<file path="src/rtl/serial_subtractor_pkg.sv">
// Shared constants for the bit-serial subtractor: FSM state encoding and default width.
package serial_subtractor_pkg;

    localparam int DEFAULT_WIDTH = 8;

    localparam logic [1:0] ST_IDLE = 2'd0;
    localparam logic [1:0] ST_RUN  = 2'd1;
    localparam logic [1:0] ST_DONE = 2'd2;

endpackage

</file>
<file path="src/rtl/full_adder.sv">
// One-bit full adder built from two half adders; the only arithmetic cell of the serial datapath.
module full_adder (
    input  logic a_i,
    input  logic b_i,
    input  logic cin_i,
    output logic sum_o,
    output logic cout_o
);

    logic partSum;
    logic partCarry;
    logic lateCarry;

    half_adder uHa0 (
        .a_i (a_i),
        .b_i (b_i),
        .s_o (partSum),
        .c_o (partCarry)
    );

    half_adder uHa1 (
        .a_i (partSum),
        .b_i (cin_i),
        .s_o (sum_o),
        .c_o (lateCarry)
    );

    assign cout_o = partCarry | lateCarry;

endmodule

</file>
<file path="src/rtl/half_adder.sv">
// One-bit half adder: the basic cell that full_adder is composed from.
module half_adder (
    input  logic a_i,
    input  logic b_i,
    output logic s_o,
    output logic c_o
);

    assign s_o = a_i ^ b_i;
    assign c_o = a_i & b_i;

endmodule

</file>
<file path="src/rtl/serial_subtractor.sv">
// Bit-serial D = A - B: one full adder fed A and ~B with carry seeded to 1, LSB first over WIDTH cycles.
module serial_subtractor
    import serial_subtractor_pkg::*;
#(
    parameter int WIDTH = DEFAULT_WIDTH
) (
    input  logic             clk,
    input  logic             rst_n,
    input  logic             START,
    input  logic [WIDTH-1:0] A,
    input  logic [WIDTH-1:0] B,
    output logic             BUSY,
    output logic             DONE,
    output logic [WIDTH-1:0] D,
    output logic             BORROW,
    output logic             OVF
);

    localparam int CNT_W = $clog2(WIDTH);
    localparam logic [CNT_W-1:0] CNT_LAST = CNT_W'(WIDTH - 1);

    logic [1:0]       state_q, state_d;
    logic [WIDTH-1:0] aShift_q, aShift_d;
    logic [WIDTH-1:0] bShift_q, bShift_d;
    logic [WIDTH-1:0] dShift_q, dShift_d;
    logic             carry_q, carry_d;
    logic [CNT_W-1:0] cnt_q, cnt_d;
    logic             aMsb_q, aMsb_d;
    logic             bMsb_q, bMsb_d;
    logic [WIDTH-1:0] dOut_q, dOut_d;
    logic             borrow_q, borrow_d;
    logic             ovf_q, ovf_d;

    logic faSum;
    logic faCout;

    full_adder uFa (
        .a_i    (aShift_q[0]),
        .b_i    (~bShift_q[0]),
        .cin_i  (carry_q),
        .sum_o  (faSum),
        .cout_o (faCout)
    );

    // Result registers load on the last RUN step so they are already valid in the DONE cycle.
    always_comb begin
        state_d  = state_q;
        aShift_d = aShift_q;
        bShift_d = bShift_q;
        dShift_d = dShift_q;
        carry_d  = carry_q;
        cnt_d    = cnt_q;
        aMsb_d   = aMsb_q;
        bMsb_d   = bMsb_q;
        dOut_d   = dOut_q;
        borrow_d = borrow_q;
        ovf_d    = ovf_q;
        case (state_q)
            ST_IDLE: begin
                if (START) begin
                    aShift_d = A;
                    bShift_d = B;
                    carry_d  = 1'b1;
                    cnt_d    = '0;
                    aMsb_d   = A[WIDTH-1];
                    bMsb_d   = B[WIDTH-1];
                    state_d  = ST_RUN;
                end
            end
            ST_RUN: begin
                aShift_d = {1'b0, aShift_q[WIDTH-1:1]};
                bShift_d = {1'b0, bShift_q[WIDTH-1:1]};
                dShift_d = {faSum, dShift_q[WIDTH-1:1]};
                carry_d  = faCout;
                cnt_d    = cnt_q + CNT_W'(1);
                if (cnt_q == CNT_LAST) begin
                    dOut_d   = {faSum, dShift_q[WIDTH-1:1]};
                    borrow_d = ~faCout;
                    ovf_d    = (aMsb_q ^ bMsb_q) & (faSum ^ aMsb_q);
                    state_d  = ST_DONE;
                end
            end
            ST_DONE: state_d = ST_IDLE;
            default: state_d = ST_IDLE;
        endcase
    end

    always_ff @(posedge clk) begin
        if (!rst_n) begin
            state_q  <= ST_IDLE;
            aShift_q <= '0;
            bShift_q <= '0;
            dShift_q <= '0;
            carry_q  <= 1'b0;
            cnt_q    <= '0;
            aMsb_q   <= 1'b0;
            bMsb_q   <= 1'b0;
            dOut_q   <= '0;
            borrow_q <= 1'b0;
            ovf_q    <= 1'b0;
        end else begin
            state_q  <= state_d;
            aShift_q <= aShift_d;
            bShift_q <= bShift_d;
            dShift_q <= dShift_d;
            carry_q  <= carry_d;
            cnt_q    <= cnt_d;
            aMsb_q   <= aMsb_d;
            bMsb_q   <= bMsb_d;
            dOut_q   <= dOut_d;
            borrow_q <= borrow_d;
            ovf_q    <= ovf_d;
        end
    end

    assign BUSY   = (state_q == ST_RUN) || (state_q == ST_DONE);
    assign DONE   = (state_q == ST_DONE);
    assign D      = dOut_q;
    assign BORROW = borrow_q;
    assign OVF    = ovf_q;

endmodule

</file>
<file path="config.mk">
export PLATFORM = asap7
export DESIGN_NAME = serial_subtractor
export DESIGN_NICKNAME = d
export VERILOG_FILES = /design/src/rtl/serial_subtractor_pkg.sv /design/src/rtl/full_adder.sv /design/src/rtl/half_adder.sv /design/src/rtl/serial_subtractor.sv
export SDC_FILE = /design/constraint.sdc
export NUM_CORES = 1
export LEC_CHECK = 0
export ABC_AREA = 1
export BUFFER_PORTS_ARGS = -buffer_cell BUFx4_ASAP7_75t_R
export CORE_AREA = 2 2 10.5 10.7
export CORNER = WC
export CTS_CLUSTER_DIAMETER = 25
export DETAILED_ROUTE_END_ITERATION = 7
export DIE_AREA = 0 0 12.5 12.7
export PLACE_DENSITY = 0.75
export SKIP_CTS_REPAIR_TIMING = 1
export SLEW_MARGIN = 20
export SYNTH_ARGS = -nofsm -noshare
export SYNTH_HDL_FRONTEND = slang
export SYNTH_HIERARCHICAL = 1
export SYNTH_MINIMUM_KEEP_SIZE = 0
export SYNTH_SLANG_ARGS = --single-unit
</file>
<file path="constraint.sdc">
# times in ps, capacitances in fF
create_clock -name clk -period 440 [get_ports clk]
set_input_delay 44 -clock clk [delete_from_list [all_inputs] [get_ports clk]]
set_output_delay 44 -clock clk [all_outputs]
set_load 2 [all_outputs]
</file>
==> results.ini, run 1 <==
[timing]
setup-tns-final_ps = 0
slew_headroom = 0.535
slew_viol_final = 0
setup_viol = 0
period_share = 0.918
rsz0062_at_grt = false
fin_crit_ps = 404
hold_viol_final = 0
fmax_mhz = 2480
skew_ps = 9.53
worstMarginPinSlew_ps = 149

[placed_design]
hpwlAfterDp_um = 360
port_buffers = 30
post_dp_cell_area_um2 = 34.7
place_inst = 325
gp_congestion = 0.518

[floorplan]
die_area_um2 = 159
core_um2 = 70.5
initial_core_util = 0.445
die-height_um = 12.7
io_pins = 31
die_width_um = 12.5
row_count = 31

[setup_path]
path_class = register to output pin
r2r_end = bShift_q[5]
arrival_ps = 360
cp_slowest_cell = DFFHQNx1
r2r_cells = 5
cp-end-kind = output pin
required_ps = 396
critPathMaxFanout = 10
crit_path_start_kind = register
worstReg2RegStart = state_q[0]
crit_family = flip-flops
path_buf_inv = 2
slowest_delay_ps = 123
worstPathCellList = INVx2 -> NOR2x2 -> OR2x2 -> BUFx4
regToRegSetupSlack_ps = 76

[global_routing]
grt_first_pass_wirelength_um = 807
gr-total-overflow = 0
grt_pass1_vias = 1838
gr-usage-all-layers = 0.0383
grt_start_max_net_pins = 29

[cts]
path_clk_slew_ps = 60
root_buffer = BUFx2
cts.path.max_buffers = 2
numCtsBuffers = 5
h-tree-depth = 2
clk_latency_ps = 79
cts_tree = done
cts_sinks = 41

[run_status]
run_status = complete, no violations

[synthesis]
synthCells = 240
syn_nets = 259
ys_ff_latch = 41
ys_types = 22
ys_seq_area_frac = 0.381
syn_avg_cell_area_um2 = 0.131
ys_warn_count = 35
netlist_area_um2 = 31.4

[worst_hold_path]
holdPathEnd = bShift_q[7]
hold-path-cell-count = 3
min_path_type = input pin to register
hold_start = B[7]

[finish]
final_common_cell = DFFHQNx1
finalInstanceArea_um2 = 36.4
final_cell_mix = 41 x DFFHQNx1, 39 x INVx1, 38 x AOI21x1, 30 x BUFx4, 23 x NOR2x1
final_nets = 303
antenna_cells = 0
stdcell_count = 346
area_growth_pct = 16.0
drive_gt1_frac = 0.320

[routing]
wl_per_cell_um = 1.37
drc = 0
drt-m2-wl_um = 188
vias = 1936
m4WireLength_um = 29
drt_iter0_drc = 29
routed_wl_um = 474
dr_wl_m3_um = 221
drtAntennaViolNets = 0
drt-vias-per-instance = 5.60
firstDrtPassIters = 2

[pwr]
power.leakage_nw = 436
powerDensity_nw_per_um2 = 4840
vdd_ir_drop_max_mv = 1.41

[run]
maxCapViolations = 0

## synth_stat cells (all sizes together)
master	number	area, um2
NAND3	2	0.321
NAND2	25	2.36
OR2	3	0.262
AOI211	1	0.175
INV	43	1.97
DFFHQN	41	12.0
BUF	13	2.13
AOI21	38	4.43
OA21	19	1.94
AO21	2	0.175
XOR2	2	0.350
OAI21	21	2.45
NOR2	26	2.45
AND2	2	0.175
AND3	1	0.0875
NOR3	1	0.160
## worst max-delay path by stage
stage,startpoint,to,slack (ps),cells past startpoint
3_5_place_dp,state_q[0],D[7],84,5
2_1_floorplan,aShift_q[0],OVF,121,8
3_3_place_gp,state_q[0],aShift_q[4],89,5
6_report,state_q[1],BUSY,36,4
5_1_grt,state_q[1],BUSY,18,4
4_1_cts,state_q[1],BUSY,34,4
## metal layers
layer	vias to the layer above	track usage
M4	36	0.0110
M2	997	0.0873
M3	67	0.0715
M1	832	-
M7	-	0
M6	0	0
M5	4	0.0173
## stage by stage
step / utilization / power, mW / worst slack (ps) / hold slack [ps]
after floorplan: - / 0.130 / 121 / 55.9
after global placement: 0.493 / 0.134 / 88.8 / 84.7
after detailed placement: 0.493 / 0.134 / 83.6 / 86.1
after CTS: 0.502 / 0.176 / 33.5 / -3.09
after global routing: 0.516 / 0.182 / 18.3 / 6.63
final: 0.516 / 0.176 / 36.1 / 10.7
## cell type report
cell class	instances	area, um2
Tap cell	62	1.81
Multi-Input combinational cell	143	15.3
Clock inverter	1	0.0729
Timing Repair Buffer	50	4.69
Fill cell	388	34.1
Inverter	43	1.97
Clock buffer	6	0.569
Sequential cell	41	12.0
## worst register-to-register path: stages, from the launching register on
cell,delay [ps]
DFFHQNx1,119
INVx4,30
OA21x2,85
BUFx6f,61
OAI21x1,21
AOI21x1,24
## cell families (layout without fill, tap and decap cells)
family / count (synthesis) / in the layout / share of synthesized area
XOR/XNOR: 2 / 2 / 0.0111
buffers and inverters: 56 / 100 / 0.131
flip-flops: 41 / 41 / 0.381
AO/OA/AOI/OAI: 81 / 81 / 0.292
AND/OR/NAND/NOR: 60 / 60 / 0.185
## sequential cells by signal (all words and copies together) (netlist names), 2 cells and up
signal and flops:
D 8, aShift_q 8, bShift_q 8, dShift_q 7, cnt_q 3, state_q 2
## where the power goes
group | internal [mW] | leakage, nW | switching [mW]
Combinational | 0.0162 | 315 | 0.0197
Clock | 0.0174 | 10.0 | 0.0270
Sequential | 0.0922 | 111 | 0.00325
Total | 0.126 | 436 | 0.0499
Power figures use the tool's default switching activity.
==> run 2: changes to the inputs <==
==> constraint.sdc (replaced) <==
# times in ps, capacitances in fF
create_clock -name clk -period 430 [get_ports clk]
set_input_delay 21.5 -clock clk [delete_from_list [all_inputs] [get_ports clk]]
set_output_delay 21.5 -clock clk [all_outputs]
set_load 2 [all_outputs]
==> results.ini, run 2 (same netlist as run 1, synthesis figures left out) <==
[run_status]
run_status = complete, no violations  ; unchanged

[finish]
final_cell_mix = 41 x DFFHQNx1, 39 x INVx1, 38 x AOI21x1, 33 x BUFx2, 30 x BUFx4  ; was 41 x DFFHQNx1, 39 x INVx1, 38 x AOI21x1, 30 x BUFx4, 23 x NOR2x1
seqCellArea_um2 = 12.0  ; unchanged
fillers = 383  ; was 388
antenna_cells = 0  ; unchanged
drive_gt1_frac = 0.348  ; was 0.320
finalInstanceArea_um2 = 37.8  ; was 36.4 um2
final_nets = 314  ; was 303
final_common_cell = DFFHQNx1  ; unchanged
area_growth_pct = 20.3  ; was 16.0%
stdcell_count = 358  ; was 346
multiInputGateArea_um2 = 15.3  ; unchanged

[placed_design]
post_dp_cell_area_um2 = 34.7  ; about the same
place_inst = 324  ; was 325
port_buffers = 30  ; unchanged
hpwlAfterDp_um = 355  ; was 360 um
gp_congestion = 0.517  ; was 0.518

[setup_path]
critPathMaxFanout = 10  ; unchanged
cp-end-kind = output pin  ; unchanged
crit_family = flip-flops  ; unchanged
cp_slowest_cell = DFFHQNx1  ; unchanged
slowest_delay_ps = 122  ; was 123 ps
worstPathCellList = INVx2 -> NOR2x2 -> OR2x2 -> BUFx4  ; unchanged
crit_path_start_kind = register  ; unchanged
path_buf_inv = 2  ; unchanged
arrival_ps = 358  ; was 360 ps
required_ps = 409  ; was 396 ps
path_class = register to output pin  ; unchanged

[routing]
firstDrtPassIters = 3  ; was 2
dr_wl_m3_um = 232  ; was 221 um
drc = 0  ; unchanged
drtAntennaViolNets = 0  ; unchanged
routed_wl_um = 479  ; was 474 um
wl_per_cell_um = 1.34  ; was 1.37 um
vias = 1984  ; was 1936
drt-vias-per-instance = 5.54  ; was 5.60
m4WireLength_um = 26  ; was 29 um
drt-m2-wl_um = 184  ; was 188 um
drt_iter0_drc = 43  ; was 29

[timing]
fin_crit_ps = 379
period_share = 0.882
hold_viol_final = 0  ; unchanged
skew_ps = 8.67  ; was 9.53 ps
rsz0062_at_grt = false  ; unchanged
worstMarginPinSlew_ps = 130  ; was 149 ps
fmax_mhz = 2640
slew_headroom = 0.593  ; was 0.535
slew_viol_final = 0  ; unchanged
setup-tns-final_ps = 0  ; unchanged
setup_viol = 0  ; unchanged
hold_slack_ps = 3.80  ; was 10.7 ps

[floorplan]
die_area_um2 = 159  ; unchanged
die-height_um = 12.7  ; unchanged
initial_core_util = 0.445  ; unchanged
die_width_um = 12.5  ; unchanged
core_um2 = 70.5  ; unchanged
row_count = 31  ; unchanged
io_pins = 31  ; unchanged

[pwr]
power.leakage_nw = 459  ; was 436 nW
vdd_ir_drop_max_mv = 1.73  ; was 1.41 mV
total_power_mw = 0.209  ; was 0.176 mW
powerDensity_nw_per_um2 = 5520  ; was 4840 nW/um2

[cts]
clk_latency_ps = 81  ; was 79 ps
path_clk_slew_ps = 56  ; was 60 ps
cts_tree = done  ; unchanged
cts_sinks = 41  ; unchanged
h-tree-depth = 2  ; unchanged
root_buffer = BUFx2  ; unchanged
numCtsBuffers = 5  ; unchanged
cts.path.max_buffers = 2  ; unchanged

[global_routing]
grt_pass1_vias = 1793  ; was 1838
grt_start_max_net_pins = 29  ; unchanged
gr-usage-all-layers = 0.0386  ; was 0.0383
grt_first_pass_wirelength_um = 793  ; was 807 um
gr-total-overflow = 0  ; unchanged

[worst_hold_path]
min_path_type = input pin to register  ; unchanged

[run]
maxCapViolations = 0  ; unchanged

[run 2: changes by cell type in the layout (fill, tap and decap cells not counted), sizes merged]
cell  delta
INV      -1
BUF     +13
[run 2: per-stage QoR]
stage,setup slack (ps),utilization
floorplan,111,-
global placement,82.8,0.492
detailed placement,76.0,0.492
CTS,47.7,0.509
global route,32.9,0.536
finish,50.6,0.536
[run 2: final cells by class]
type                    count  share of cell area
clock buffers               8              0.0320
inverters                  43              0.0521
multi-input cells         143               0.406
flip-flops and latches     41               0.317
well taps                  62              0.0479
repair buffers             61               0.145
[run 2: report_power, final]
| group | switching, mW | internal, mW | total [mW] |
|---|---|---|---|
| combinational | 0.0206 | 0.0174 | 0.0383 |
| sequential | 0.00332 | 0.0944 | 0.0978 |
| clock | 0.0296 | 0.0428 | 0.0725 |
[run 2: routing by layer]
layer / track usage / part of all wire
M7: 0 / 0
M6: 0 / 0
M5: 0.0196 / 0.073
M4: 0.0122 / 0.054
M3: 0.0747 / 0.48
M2: 0.0820 / 0.38
[run 2: tightest hold or removal path, stage by stage]
cell and delay (ps):
BUFx2 23, BUFx4 38, AOI21x1 18, AOI21x1 13
[run 2: final timing paths]
kind         slack [ps]        from          end  cells past startpoint
min                   4        A[2]  aShift_q[2]                      4
max reg2reg          70  state_q[0]  aShift_q[4]                      5
min reg2reg          83      aMsb_q       aMsb_q                      1
max                  51  state_q[1]         BUSY                      4
